`src/rtl/mac_accumulator_pkg.sv`:
```
// Shared definitions for the MAC stage: accumulator state encoding and
// saturation limits for a given width and signedness.
package mac_accumulator_pkg;

  typedef enum logic {
    MAC_EMPTY   = 1'b0,
    MAC_PARTIAL = 1'b1
  } mac_state_e;

  // Limits are returned in 64 bits; callers truncate to their width (< 64).
  function automatic logic [63:0] sat_max(input logic sgn, input int w);
    return sgn ? ((64'd1 << (w - 1)) - 64'd1) : ((64'd1 << w) - 64'd1);
  endfunction

  function automatic logic [63:0] sat_min(input logic sgn, input int w);
    return sgn ? ~((64'd1 << (w - 1)) - 64'd1) : 64'd0;
  endfunction

endpackage

```
`src/rtl/mac_accumulator_multiplier.sv`:
```
// Combinational WIDTH x WIDTH multiplier, signed or unsigned per the sign
// input; the 2*WIDTH product holds either interpretation exactly.
module multiplier #(
  parameter int WIDTH = 8
) (
  input  logic [WIDTH-1:0]   a,
  input  logic [WIDTH-1:0]   b,
  input  logic               sign,
  output logic [2*WIDTH-1:0] prod
);

  logic [2*WIDTH-1:0] ax, bx;

  // Low 2*WIDTH bits of the product of the extended operands are exact.
  assign ax   = {{WIDTH{sign & a[WIDTH-1]}}, a};
  assign bx   = {{WIDTH{sign & b[WIDTH-1]}}, b};
  assign prod = ax * bx;

endmodule

```
`src/rtl/mac_accumulator.sv`:
```
// Streaming multiply-accumulate: product register (P), saturating
// accumulator FSM (A) and a held output register with valid/ready.
module mac_accumulator
  import mac_accumulator_pkg::*;
#(
  parameter int WIDTH     = 8,
  parameter int ACC_WIDTH = 24,
  parameter int CNT_WIDTH = 8
) (
  input  logic                 clk,
  input  logic                 rst_n,
  input  logic                 in_valid,
  output logic                 in_ready,
  input  logic [WIDTH-1:0]     a,
  input  logic [WIDTH-1:0]     b,
  input  logic                 sign,
  input  logic                 in_last,
  output logic                 out_valid,
  input  logic                 out_ready,
  output logic [ACC_WIDTH-1:0] out_sum,
  output logic [CNT_WIDTH-1:0] out_count,
  output logic                 out_ovf
);

  localparam int SW = ACC_WIDTH + 1;

  logic                 first, vsign, sign_eff;
  logic [2*WIDTH-1:0]   mul_prod, p_prod;
  logic                 p_valid, p_last, p_sign;
  logic                 stall, accept, consume;
  mac_state_e           st, st_nxt;
  logic [ACC_WIDTH-1:0] acc, acc_nxt, base, sat_sum, lim_hi, lim_lo;
  logic [CNT_WIDTH-1:0] cnt, cnt_nxt, cnt_base, cnt_inc;
  logic                 ovf, ovf_nxt, ovf_acc, clamp_hi, clamp_lo, load_out;
  logic [SW-1:0]        base_x, prod_x, sum;

  assign stall    = p_valid & p_last & out_valid & ~out_ready;
  assign in_ready = ~p_valid | ~stall;
  assign accept   = in_valid & in_ready;
  assign consume  = p_valid & ~stall;

  // 'first' tracks vector boundaries at the input so a vector starting right
  // behind a pending last beat still samples its own sign.
  assign sign_eff = first ? sign : vsign;

  multiplier #(.WIDTH(WIDTH)) u_mul (
    .a    (a),
    .b    (b),
    .sign (sign_eff),
    .prod (mul_prod)
  );

  always_ff @(posedge clk or negedge rst_n) begin
    if (!rst_n) begin
      first   <= 1'b1;
      vsign   <= 1'b0;
      p_valid <= 1'b0;
      p_last  <= 1'b0;
      p_sign  <= 1'b0;
      p_prod  <= '0;
    end else if (accept) begin
      first   <= in_last;
      vsign   <= sign_eff;
      p_valid <= 1'b1;
      p_last  <= in_last;
      p_sign  <= sign_eff;
      p_prod  <= mul_prod;
    end else if (consume) begin
      p_valid <= 1'b0;
    end
  end

  // Accumulate in ACC_WIDTH+1 bits; the top two bits reveal overflow.
  assign base     = (st == MAC_EMPTY) ? '0 : acc;
  assign base_x   = {p_sign & base[ACC_WIDTH-1], base};
  assign prod_x   = {{(SW-2*WIDTH){p_sign & p_prod[2*WIDTH-1]}}, p_prod};
  assign sum      = base_x + prod_x;
  assign lim_hi   = ACC_WIDTH'(sat_max(p_sign, ACC_WIDTH));
  assign lim_lo   = ACC_WIDTH'(sat_min(p_sign, ACC_WIDTH));
  assign clamp_hi = p_sign ? (~sum[SW-1] & sum[SW-2]) : sum[SW-1];
  assign clamp_lo = p_sign & sum[SW-1] & ~sum[SW-2];
  assign sat_sum  = clamp_hi ? lim_hi : (clamp_lo ? lim_lo : sum[ACC_WIDTH-1:0]);

  assign cnt_base = (st == MAC_EMPTY) ? '0 : cnt;
  assign cnt_inc  = (&cnt_base) ? cnt_base : cnt_base + 1'b1;
  assign ovf_acc  = ((st == MAC_PARTIAL) & ovf) | clamp_hi | clamp_lo;

  always_comb begin
    st_nxt   = st;
    acc_nxt  = acc;
    cnt_nxt  = cnt;
    ovf_nxt  = ovf;
    load_out = 1'b0;
    if (consume) begin
      if (p_last) begin
        st_nxt   = MAC_EMPTY;
        acc_nxt  = '0;
        cnt_nxt  = '0;
        ovf_nxt  = 1'b0;
        load_out = 1'b1;
      end else begin
        st_nxt  = MAC_PARTIAL;
        acc_nxt = sat_sum;
        cnt_nxt = cnt_inc;
        ovf_nxt = ovf_acc;
      end
    end
  end

  always_ff @(posedge clk or negedge rst_n) begin
    if (!rst_n) begin
      st  <= MAC_EMPTY;
      acc <= '0;
      cnt <= '0;
      ovf <= 1'b0;
    end else begin
      st  <= st_nxt;
      acc <= acc_nxt;
      cnt <= cnt_nxt;
      ovf <= ovf_nxt;
    end
  end

  // A last beat can only be consumed when the register is free or draining.
  always_ff @(posedge clk or negedge rst_n) begin
    if (!rst_n) begin
      out_valid <= 1'b0;
      out_sum   <= '0;
      out_count <= '0;
      out_ovf   <= 1'b0;
    end else if (load_out) begin
      out_valid <= 1'b1;
      out_sum   <= sat_sum;
      out_count <= cnt_inc;
      out_ovf   <= ovf_acc;
    end else if (out_ready) begin
      out_valid <= 1'b0;
    end
  end

endmodule
```
`config.mk`:
```
export PLATFORM = ihp-sg13g2
export DESIGN_NAME = mac_accumulator
export DESIGN_NICKNAME = d
export VERILOG_FILES = /design/src/rtl/mac_accumulator_pkg.sv /design/src/rtl/mac_accumulator_multiplier.sv /design/src/rtl/mac_accumulator.sv
export SDC_FILE = /design/constraint.sdc
export NUM_CORES = 1
export LEC_CHECK = 0
export BUFFER_PORTS_ARGS = -buffer_cell sg13g2_buf_2
export CAP_MARGIN = 10
export CORE_ASPECT_RATIO = 1.25
export CORE_MARGIN = 22
export CORE_UTILIZATION = 25
export CTS_BUF_LIST = sg13g2_buf_8
export DETAILED_ROUTE_END_ITERATION = 16
export GPL_ROUTABILITY_DRIVEN = 0
export GPL_TIMING_DRIVEN = 0
export PLACE_DENSITY = 0.47
export RECOVER_POWER = 50
export SLEW_MARGIN = 20
export SYNTH_ARGS = -nofsm -noshare
export SYNTH_HDL_FRONTEND = slang
export SYNTH_SLANG_ARGS = --single-unit
```
`constraint.sdc`:
```
create_clock -name clk -period 4.52 [get_ports clk]
set_input_delay 0.452 -clock clk [delete_from_list [all_inputs] [get_ports clk]]
set_output_delay 0.452 -clock clk [all_outputs]
set_load 0.02 [all_outputs]
```
==> results.ini, run 1 <==
[outcome]
status=complete, but fails checks
violations=max-fanout violations

[synthesis]
yosys.area_share.simple_pct=28.92
synth-xor-area-share_pct=14.91
muxShareOfSynthArea_pct=1.765
synth_compound_area_share_pct=19.88
syn_nets=1361
ys.flop_type=dfrbpq_1
yosysUniqueCellTypes=32
syn_inst=1339
ys_seq_elements=88
synth_comb_area_leader=simple AND/OR/NAND/NOR gates
syn_area_sq_um=16450
synth_warnings=1
synth_seq_area_share_pct=26.20
avgSynthCellArea_sq_um=12.29

[flow_run]
drv_cap=0

[clocking]
cts.sinks=88
cts_tree=done
clock-root-buffer=buf_8
post_cts.repair.setup_buffers=0
clk_latency_ns=0.23
htreeDepth=4
clock_path_buffers=2
post_cts_resized=0
clkSlewWorstSetupHoldPaths_ns=0.03
cts_buffers=17
holdBufCountCts=0

[power]
combPwrFrac_pct=49.7
power.internal_mw=2.478
p_seq_share_pct=37.8
leakage_nw=2987
clockPowerShare_pct=12.6
p_sw_share_pct=36.81
powerDensity_nw_per_um2=219.4
switching_power_mw=1.445
worst_ir_drop_vdd_v=0.006050

[die]
die_w_microns=273.5
dieArea_sq_um=90470
tap_cells=0
dieHeight_microns=330.8
core-area_sq_um=64910
io_pins=57
initial_core_util_pct=25.35
fp-row-count=75

[sta]
slew_headroom_pct=79.44
drv_slew=0
max_slew.worst_pin.slew_ns=0.5156
hold_viol_final=0
setup_tns_ns=0
drv_fanout=1
fin_crit_sh_pct=79.14
hold_slack_ns=0.2780
finalClockSkew_ns=0.003158
finalSetupViolations=0
fmax_ghz=0.2796
rsz0062_at_grt=false
period_needed_ns=3.577

[final_layout]
area_delta_synth_final_pct=8.766
finish.utilization_pct=27.57
drive_gt1_share_pct=4.270
final_cells=1499
num_antenna_cells=0
nets=1515

[routing]
drc_errors=0
wl_microns=39140
firstDrtPassIters=4
drtIter0Drc=385
routedWlPerCell_microns=26.11
antenna_left=0
vias=9366
viasPerCell=6.248

[worst_setup_path]
crit_arrival_ns=3.69
worstPathRequired_ns=4.63
startpoint=a[3]
r2r_start=st
path_cells=buf_2 > buf_8 > buf_1 > buf_1 > buf_1 > nand2_1 > xor2_1 > xnor2_1 > xor2_1 > mux2_1 > nor4_1 > xor2_1 > nand4_1 > nand3_1 > or4_1 > a21o_1 > buf_4 > or4_1 > nand4_1
slowest_delay_ns=0.35
startpoint_type=input port
slowest_stage=xor2_1
end_kind=flop
rrSetupSlack_ns=1.18
worstSetupPathType=input port to flop
critPathMaxFanout=8

[min_path]
hold_path.class=flop to flop
hp-start=out_count[2]

[grt]
gr-total-overflow=0
grt_pass1_wl_microns=60720
grt_antenna_before_repair=0
first_global_vias=9254
grt_max_degree=17
grt_usage_pct=5.699

[place]
hpwl_microns=32450
portBuffers=45
dp_cells=1474

cells in the final DEF (no fill, tap or decap):
| master | netlist | final |
|---|---|---|
| a21o_1 | 20 | 20 |
| a22oi_1 | 62 | 62 |
| nand3_1 | 40 | 40 |
| nand3b_1 | 10 | 10 |
| dfrbpq_1 | 88 | 88 |
| buf_8 | 9 | 26 |
| buf_4 | 8 | 8 |
| nor2_1 | 84 | 84 |
| o21ai_1 | 133 | 133 |
| nor2b_1 | 22 | 22 |
| and2_1 | 44 | 44 |
| or3_1 | 4 | 4 |
| nor2_2 | 2 | 2 |
| nor3_1 | 27 | 27 |
| and4_1 | 4 | 4 |
| mux2_1 | 16 | 16 |
| inv_1 | 49 | 57 |
| xnor2_1 | 123 | 123 |
| nand2_2 | 2 | 2 |
| nor4_1 | 9 | 9 |
| nand2b_1 | 30 | 30 |
| nand2b_2 | 1 | 1 |
| or2_1 | 18 | 18 |
| buf_1 | 88 | 213 |
| nand2_1 | 231 | 231 |
| nand4_1 | 24 | 24 |
| xor2_1 | 46 | 46 |
| a221oi_1 | 14 | 14 |
| and3_1 | 7 | 7 |
| or4_1 | 6 | 6 |
| a21oi_1 | 103 | 103 |
| buf_2 | 15 | 25 |
synthesized netlist by cell type, types with 24 or more instances:
cell        n  area share, %
xnor2_1   123             11
a21oi_1   103            5.7
and2_1     44            2.4
xor2_1     46            4.1
nand3_1    40            2.2
nand4_1    24            1.6
buf_1      88            3.9
nor3_1     27            1.5
nor2_1     84            3.7
a22oi_1    62            4.1
dfrbpq_1   88             26
o21ai_1   133            7.3
inv_1      49            1.6
nand2_1   231             10
nand2b_1   30            1.7
power by group through the flow:
stage | Sequential, mW | Combinational [mW] | Clock, mW
final | 1.48 | 1.95 | 0.494
after detailed placement | 1.50 | 1.98 | 0
after CTS | 1.49 | 1.99 | 0.505
after global placement | 1.50 | 1.91 | 0
after global routing | 1.50 | 2.19 | 0.541
after floorplan | 1.53 | 1.42 | 0
cell families after synthesis:
group                  after synthesis
AO/OA/AOI/OAI                      332
XOR/XNOR                           169
buffers and inverters              169
flip-flops                          88
multiplexers                        16
AND/OR/NAND/NOR                    565
through the flow:
stage                     worst slack, ns  total power [mW]  instance area (sq um)
final                              0.9431             3.926                  17900
after global routing               0.6922             4.237                  17900
after CTS                          0.9445             3.981                  17960
after detailed placement           0.7020             3.478                  17520
after global placement             0.9904             3.411                  16860
after floorplan                     1.582             2.955                  16450
per-layer routing:
layer | GRT usage [%] | vias up | wire length (microns) | share of wire (%)
Metal5 | 0 | - | 0 | 0
Metal4 | 0.03836 | 0 | 875 | 2.2
Metal3 | 8.752 | 164 | 16930 | 43
Metal2 | 14.61 | 4287 | 21340 | 55
Metal1 | - | 4915 | - | -
final timing paths:
check | endpoint | depth (start not counted)
worst max-delay path | p_prod[15] | 19
worst min-delay path | out_count[2] | 2
worst max register to register | acc[11] | 20
worst min register to register | out_count[2] | 2
max in group asynchronous | acc[18] | 5
min in group asynchronous | p_valid | 3
critical path: cells and delay by family:
family          cells  cell delay (ns)
compound gates      1             0.13
mux                 1             0.20
xor+xnor            4             0.97
buf+inv             6             0.78
simple gates        7             1.15
state kept, by name, indices dropped and copies added, names as in the netlist:
register and flops:
st 1, p_prod 16, out_count 8, p_sign 1, cnt 8, ovf 1
p_valid 1, out_ovf 1, acc 24, p_last 1, out_sum 24, first 1
out_valid 1
cell type report:
cell class,instances,area [sq um]
multi-input combinational,1082,10770
buffer,120,1103
sequential,88,4311
timing repair buffer,135,997.9
fill,4598,47010
clock inverter,8,43.55
inverter,49,266.7
clock buffer,17,401.0
Power figures use the tool's default switching activity.
==> run 2: changes to the inputs <==
--- a/config.mk
+++ b/config.mk
@@ -5,6 +5,7 @@
 export SDC_FILE = /design/constraint.sdc
 export NUM_CORES = 1
 export LEC_CHECK = 0
+export ABC_AREA = 1
 export BUFFER_PORTS_ARGS = -buffer_cell sg13g2_buf_2
 export CAP_MARGIN = 10
 export CORE_ASPECT_RATIO = 1.25
@@ -14,7 +15,7 @@
 export DETAILED_ROUTE_END_ITERATION = 16
 export GPL_ROUTABILITY_DRIVEN = 0
 export GPL_TIMING_DRIVEN = 0
-export PLACE_DENSITY = 0.47
+export PLACE_DENSITY = 0.48
 export RECOVER_POWER = 50
 export SLEW_MARGIN = 20
 export SYNTH_ARGS = -nofsm -noshare
==> constraint.sdc (replaced) <==
create_clock -name clk -period 3 [get_ports clk]
set_input_delay 0.3 -clock clk [delete_from_list [all_inputs] [get_ports clk]]
set_output_delay 0.3 -clock clk [all_outputs]
set_load 0.02 [all_outputs]
==> results.ini, run 2 <==
[routing]
viasPerCell=5.409  ; -13%
wl_microns=31740  ; -19%
firstDrtPassIters=4  ; unchanged
vias=7908  ; -16%
antenna_left=0  ; unchanged
drc_errors=0  ; unchanged
drtIter0Drc=345  ; -10%
routedWlPerCell_microns=21.71  ; -17%

[final_layout]
area_delta_synth_final_pct=18.36
nets=1478  ; -2.4%
top_regs=acc: 24 flops, out_sum: 24 flops, p_prod: 16 flops
mostFrequentLayoutCell=nand2_1
final_area_sq_um=17080  ; -4.6%
drive_gt1_share_pct=14.91  ; +11 points
num_antenna_cells=0  ; unchanged
final_cell_mix=nand2_1 (256), buf_1 (222), inv_1 (150)

[outcome]
status=complete, but fails checks
violations=max-fanout violations, negative setup slack

[worst_setup_path]
crit_arrival_ns=3.24  ; -0.45 ns
rrSetupSlack_ns=-0.12  ; -1.30 ns
end_kind=flop
crit_top_cell=nand2_2
r2r_start=st
startpoint=st
slowest_delay_ns=0.23  ; -0.12 ns
worstSetupPathType=flop to flop
worstPathRequired_ns=3.12  ; -1.51 ns
startpoint_type=flop
critPathMaxFanout=8  ; unchanged
slowest_stage=dfrbpq_2

[sta]
finalSetupViolations=48  ; +48
fmax_ghz=0.3208
rsz0062_at_grt=true
max_slew.worst_pin.slew_ns=0.2642  ; -0.2513 ns
hold_viol_final=0  ; unchanged
slew_headroom_pct=89.46  ; +10 points
period_needed_ns=3.117
finalClockSkew_ns=0.009834  ; +0.006676 ns
drv_slew=0  ; unchanged
fin_ws_ns=-0.1172  ; -1.060 ns
fin_crit_sh_pct=103.9
drv_fanout=1  ; unchanged
setup_tns_ns=-4.124  ; -4.124 ns

[synthesis]
ys_seq_elements=88  ; unchanged
synth.most_common_cell=nand2_1
ys.flop_type=dfrbpq_1
yosys.area_share.simple_pct=34.72  ; +5.8 points
synth_area_leaders=dfrbpq_1 (30%), nand2_1 (17%), xnor2_1 (9.5%)
avgSynthCellArea_sq_um=11.88  ; -3.4%
yosysUniqueCellTypes=31  ; -3.1%
synth_top_area_share_pct=29.88  ; +3.7 points
synth-xor-area-share_pct=15.39  ; +0.48 points
synth_warnings=1  ; unchanged
muxShareOfSynthArea_pct=1.006  ; -0.76 points
syn_nets=1237  ; -9.1%
yosysTopAreaCell=dfrbpq_1
synth_comb_area_leader=simple AND/OR/NAND/NOR gates
yosys-top-cells-count=nand2_1 (330), inv_1 (144), xnor2_1 (94)
synth_compound_area_share_pct=9.768  ; -10 points
syn_inst=1215  ; -9.3%
synth_seq_area_share_pct=29.88  ; +3.7 points
syn_area_sq_um=14430  ; -12%

[clocking]
clock-root-buffer=buf_8
cts_buffers=17  ; unchanged
htreeDepth=4  ; unchanged
holdBufCountCts=0  ; unchanged
cts.sinks=88  ; unchanged
clk_latency_ns=0.24  ; about the same
clkSlewWorstSetupHoldPaths_ns=0.03  ; about the same
clock_path_buffers=2  ; unchanged
cts_tree=done

[grt]
grt_pass1_wl_microns=51130  ; -16%
first_global_vias=8050  ; -13%
grt_antenna_before_repair=0  ; unchanged
grt_usage_pct=5.366  ; -0.33 points
gr-total-overflow=0  ; unchanged
grt_max_degree=17  ; unchanged

[power]
clockPowerShare_pct=11.8  ; -0.8 points
switching_power_mw=2.314  ; +60%
p_seq_share_pct=36.4  ; -1.4 points
worst_ir_drop_vdd_v=0.006433  ; +6.3%
p_sw_share_pct=36.47  ; -0.34 points
powerDensity_nw_per_um2=371.5  ; +69%
leakage_nw=2535  ; -15%
power.internal_mw=4.028  ; +63%
combPwrFrac_pct=51.8  ; +2.1 points

[die]
initial_core_util_pct=25.42  ; +0.067 points
core-area_sq_um=56770  ; -13%
dieArea_sq_um=80930  ; -11%
die_w_microns=258.9  ; -5.3%
fp-row-count=70  ; -6.7%
io_pins=57  ; unchanged
tap_cells=0  ; unchanged
dieHeight_microns=312.6  ; -5.5%

[min_path]
hold_path.class=input port to flop
hp-start=out_ready

[flow_run]
drv_cap=0  ; unchanged

[place]
place_ws_ns=-0.4422  ; -1.144 ns
hpwl_microns=24430  ; -25%
place_area_sq_um=15140  ; -14%
portBuffers=40  ; -11%

-- run 2: kinds of logic (layout without fill, tap and decap cells) --
kind of cell	after synthesis	count (layout)
AOI/OAI and AO/OA	147	147
and+or+nand+nor	622	622
DFF	88	88
muxes	8	8
buffers and inverters	197	444
xor gates and xnor gates	153	153
-- run 2: final cells by class --
type	instances	area, sq um
buffer	47	520.7
clock buffer	17	401.0
clock inverter	8	43.55
fill	3970	39690
inverter	149	834.6
multi-input combinational	930	9096
sequential	88	4316
timing repair buffer	223	1867
-- run 2: routing by layer --
metal | routed length [microns] | vias to the layer above | global-route usage (%)
Metal3 | 13090 | 162 | 8.013
Metal5 | 0 | - | 0
Metal1 | - | 4290 | -
Metal4 | 1342 | 2 | 0.4207
Metal2 | 17320 | 3454 | 13.62
-- run 2: final timing paths --
kind / endpoint / cells after the start
setup / recovery: acc[12] / 35
hold reg to reg: out_sum[14] / 2
min in group asynchronous: acc[9] / 3
max in group asynchronous: out_sum[12] / 5
hold / removal: out_valid / 2
setup reg to reg: acc[12] / 35
-- run 2: power groups by stage --
stage	Combinational, mW	Clock, mW	Sequential [mW]
after global placement	2.72	0	2.33
after detailed placement	2.78	0	2.32
after global routing	3.71	0.812	2.35
after CTS	3.21	0.766	2.32
final	3.29	0.750	2.31
after floorplan	2.06	0	2.38
-- run 2: through the flow --
step                      instances  utilization, %  power, mW  hold slack [ns]
after detailed placement       1303           26.67      5.099           0.2830
after global routing           1462           30.08      6.865           0.2050
after CTS                      1466           29.46      6.287           0.2027
after floorplan                1215               -      4.444           0.2714
after global placement         1255           26.06      5.047           0.2816
final                          1462           30.08      6.344           0.2231
-- run 2: repair_timing --
item                                    4_1_cts  5_1_grt
resized for setup                            33       88
pin swaps                                    28       50
setup buffers                               141       33
endpoints found under the setup margin       52       55
-- run 2: critical path, delay by kind of cell, from the launching register on --
| kind | cells | cell delay [ns] |
|---|---|---|
| and+or+nand+nor | 19 | 1.32 |
| buffers and inverters | 9 | 0.72 |
| xor gates and xnor gates | 1 | 0.11 |
| AOI/OAI and AO/OA | 6 | 0.63 |
| DFF | 1 | 0.23 |
==> run 3: changes to the inputs <==
--- a/config.mk
+++ b/config.mk
@@ -5,7 +5,6 @@
 export SDC_FILE = /design/constraint.sdc
 export NUM_CORES = 1
 export LEC_CHECK = 0
-export ABC_AREA = 1
 export BUFFER_PORTS_ARGS = -buffer_cell sg13g2_buf_2
 export CAP_MARGIN = 10
 export CORE_ASPECT_RATIO = 1.25
==> results.ini, run 3 (synthesized netlist as in run 1, its figures left out) <==
[sta]
period_needed_ns=2.943  ; -0.1747 ns
finalClockSkew_ns=0.004127  ; -0.005707 ns
rsz0062_at_grt=true
drv_slew=0  ; unchanged
fin_ws_ns=0.05748  ; +0.1747 ns
drv_fanout=1  ; unchanged
fin_crit_sh_pct=98.08  ; -5.8 points
hold_viol_final=0  ; unchanged
hold_slack_ns=0.2240  ; +0.0009130 ns
max_slew.worst_pin.slew_ns=0.3964  ; +0.1322 ns
fmax_ghz=0.3398  ; +5.9%
setup_tns_ns=0  ; +4.124 ns
slew_headroom_pct=84.19  ; -5.3 points
finalSetupViolations=0  ; -100%

[power]
total_power_mw=6.106  ; -3.8%
powerDensity_nw_per_um2=331.5  ; -11%
power.internal_mw=3.879  ; -3.7%
p_seq_share_pct=36.7  ; +0.3 points
clockPowerShare_pct=12.1  ; +0.3 points
p_sw_share_pct=36.43  ; -0.040 points
leakage_nw=2957  ; +17%
worst_ir_drop_vdd_v=0.006784  ; +5.5%
combPwrFrac_pct=51.3  ; -0.5 points
switching_power_mw=2.225  ; -3.9%

[min_path]
hp-start=in_last
min_to=first
hold_path.class=input port to flop
min_path_cells=2  ; unchanged

[clocking]
clock-root-buffer=buf_8
clkSlewWorstSetupHoldPaths_ns=0.03  ; about the same
holdBufCountCts=0  ; unchanged
cts_tree=done
clk_latency_ns=0.23  ; about the same
cts_buffers=17  ; unchanged
clock_path_buffers=2  ; unchanged
cts.sinks=88  ; unchanged
htreeDepth=4  ; unchanged

[die]
initial_core_util_pct=25.35  ; -0.067 points
core-area_sq_um=64910  ; +14%
fp-row-count=75  ; +7.1%
tap_cells=0  ; unchanged
io_pins=57  ; unchanged
dieHeight_microns=330.8  ; +5.8%
dieArea_sq_um=90470  ; +12%
die_w_microns=273.5  ; +5.6%

[final_layout]
area_delta_synth_final_pct=11.95
final_cell_mix=nand2_1 (229), buf_1 (228), o21ai_1 (133)
nets=1560  ; +5.5%
mostFrequentLayoutCell=nand2_1
final_area_sq_um=18420  ; +7.9%
multi_input_area_sq_um=10840  ; +19%
fillers=4592  ; +16%
drive_gt1_share_pct=6.930  ; -8.0 points
seq_area_sq_um=4311  ; -0.13%
top_regs=acc: 24 flops, out_sum: 24 flops, p_prod: 16 flops
num_antenna_cells=0  ; unchanged

[place]
place_ws_ns=-0.6371  ; -0.1949 ns
portBuffers=45  ; +13%
place_area_sq_um=17510  ; +16%
hpwl_microns=32040  ; +31%

[routing]
antenna_left=0  ; unchanged
drtIter0Drc=395  ; +14%
drc_errors=0  ; unchanged
firstDrtPassIters=4  ; unchanged
wl_microns=38990  ; +23%
vias=9427  ; +19%
routedWlPerCell_microns=25.25  ; +16%
viasPerCell=6.106  ; +13%

[worst_setup_path]
slowest_delay_ns=0.23  ; about the same
crit_family=simple AND/OR/NAND/NOR gates
slowest_stage=nor4_2
r2r_start=first
end_kind=flop
worst-r2r-cell-count=22  ; -37%
critPathMaxFanout=8  ; unchanged
crit_buf_inv=7  ; -2
timing.rr.end=p_prod[14]
crit_arrival_ns=3.05  ; -0.19 ns
path_cells=buf_8 > buf_2 > inv_1 > buf_1 > and3_1 > o21ai_1 > xor2_1 > xnor2_1 > xor2_1 > mux2_1 > nor4_2 > xor2_1 > buf_2 > buf_1 > nand2_1 > a21oi_1 > or4_1 > a21o_1 > buf_8 > or4_1 > nand3_1
rrSetupSlack_ns=0.06  ; +0.17 ns
startpoint_type=input port
crit_top_cell=xor2_1
worstPathRequired_ns=3.11  ; about the same
worstSetupPathType=input port to flop

[outcome]
violations=max-fanout violations
status=complete, but fails checks

[grt]
grt_antenna_before_repair=0  ; unchanged
gr-total-overflow=0  ; unchanged
grt_usage_pct=5.619  ; +0.25 points
grt_max_degree=17  ; unchanged
first_global_vias=9356  ; +16%
grt_pass1_wl_microns=60260  ; +18%

[flow_run]
drv_cap=0  ; unchanged

==> run 3: changes by cell type in the layout (fill, tap and decap cells not counted), moves of 21 or more <==
cell,before,now
a21oi_1,64,98
nand2_1,256,229
and2_1,12,44
a22oi_1,7,62
inv_1,150,57
xnor2_1,94,123
o21ai_1,58,133
buf_2,27,48
nand2_2,125,4
==> run 3: final cells by class <==
| cell class | instances | area share [%] |
|---|---|---|
| multi-input cells | 1082 | 58.86 |
| flip-flops and latches | 88 | 23.40 |
| repair buffers | 182 | 7.830 |
| plain buffers | 118 | 6.047 |
| clock buffers | 17 | 2.177 |
| inverters | 49 | 1.448 |
| clock inverters | 8 | 0.2364 |
==> run 3: how the worst max path moves through the flow <==
stage | from | to | depth (start not counted)
floorplan | a[7] | p_prod[15] | 17
global placement | sign | p_prod[15] | 18
detailed placement | a[3] | p_prod[15] | 19
CTS | a[2] | p_prod[15] | 20
global route | first | p_prod[14] | 21
finish | a[2] | p_prod[14] | 21
==> run 3: through the flow <==
stage / util, % / instances
floorplan: - / 1339
global placement: 25.98 / 1384
finish: 28.38 / 1544
detailed placement: 26.97 / 1473
global route: 28.38 / 1544
CTS: 28.03 / 1520
==> run 3: power by group through the flow <==
stage | Sequential, mW | Combinational [mW] | Clock (mW)
2_1_floorplan | 2.31 | 2.14 | 0
3_3_place_gp | 2.26 | 2.88 | 0
3_5_place_dp | 2.26 | 2.98 | 0
4_1_cts | 2.24 | 3.09 | 0.754
5_1_grt | 2.27 | 3.49 | 0.803
6_report | 2.24 | 3.13 | 0.737
==> run 3: routing by layer <==
layer   wire, microns  track usage (%)
Metal2          21440            14.33
Metal3          16610            8.657
Metal4            932          0.07672
Metal5              0                0
==> run 3: repair_timing <==
item,4_1_cts,5_1_grt
pin swaps,17,27
resized for setup,17,28
setup endpoints to repair,55,45
setup buffers,23,25
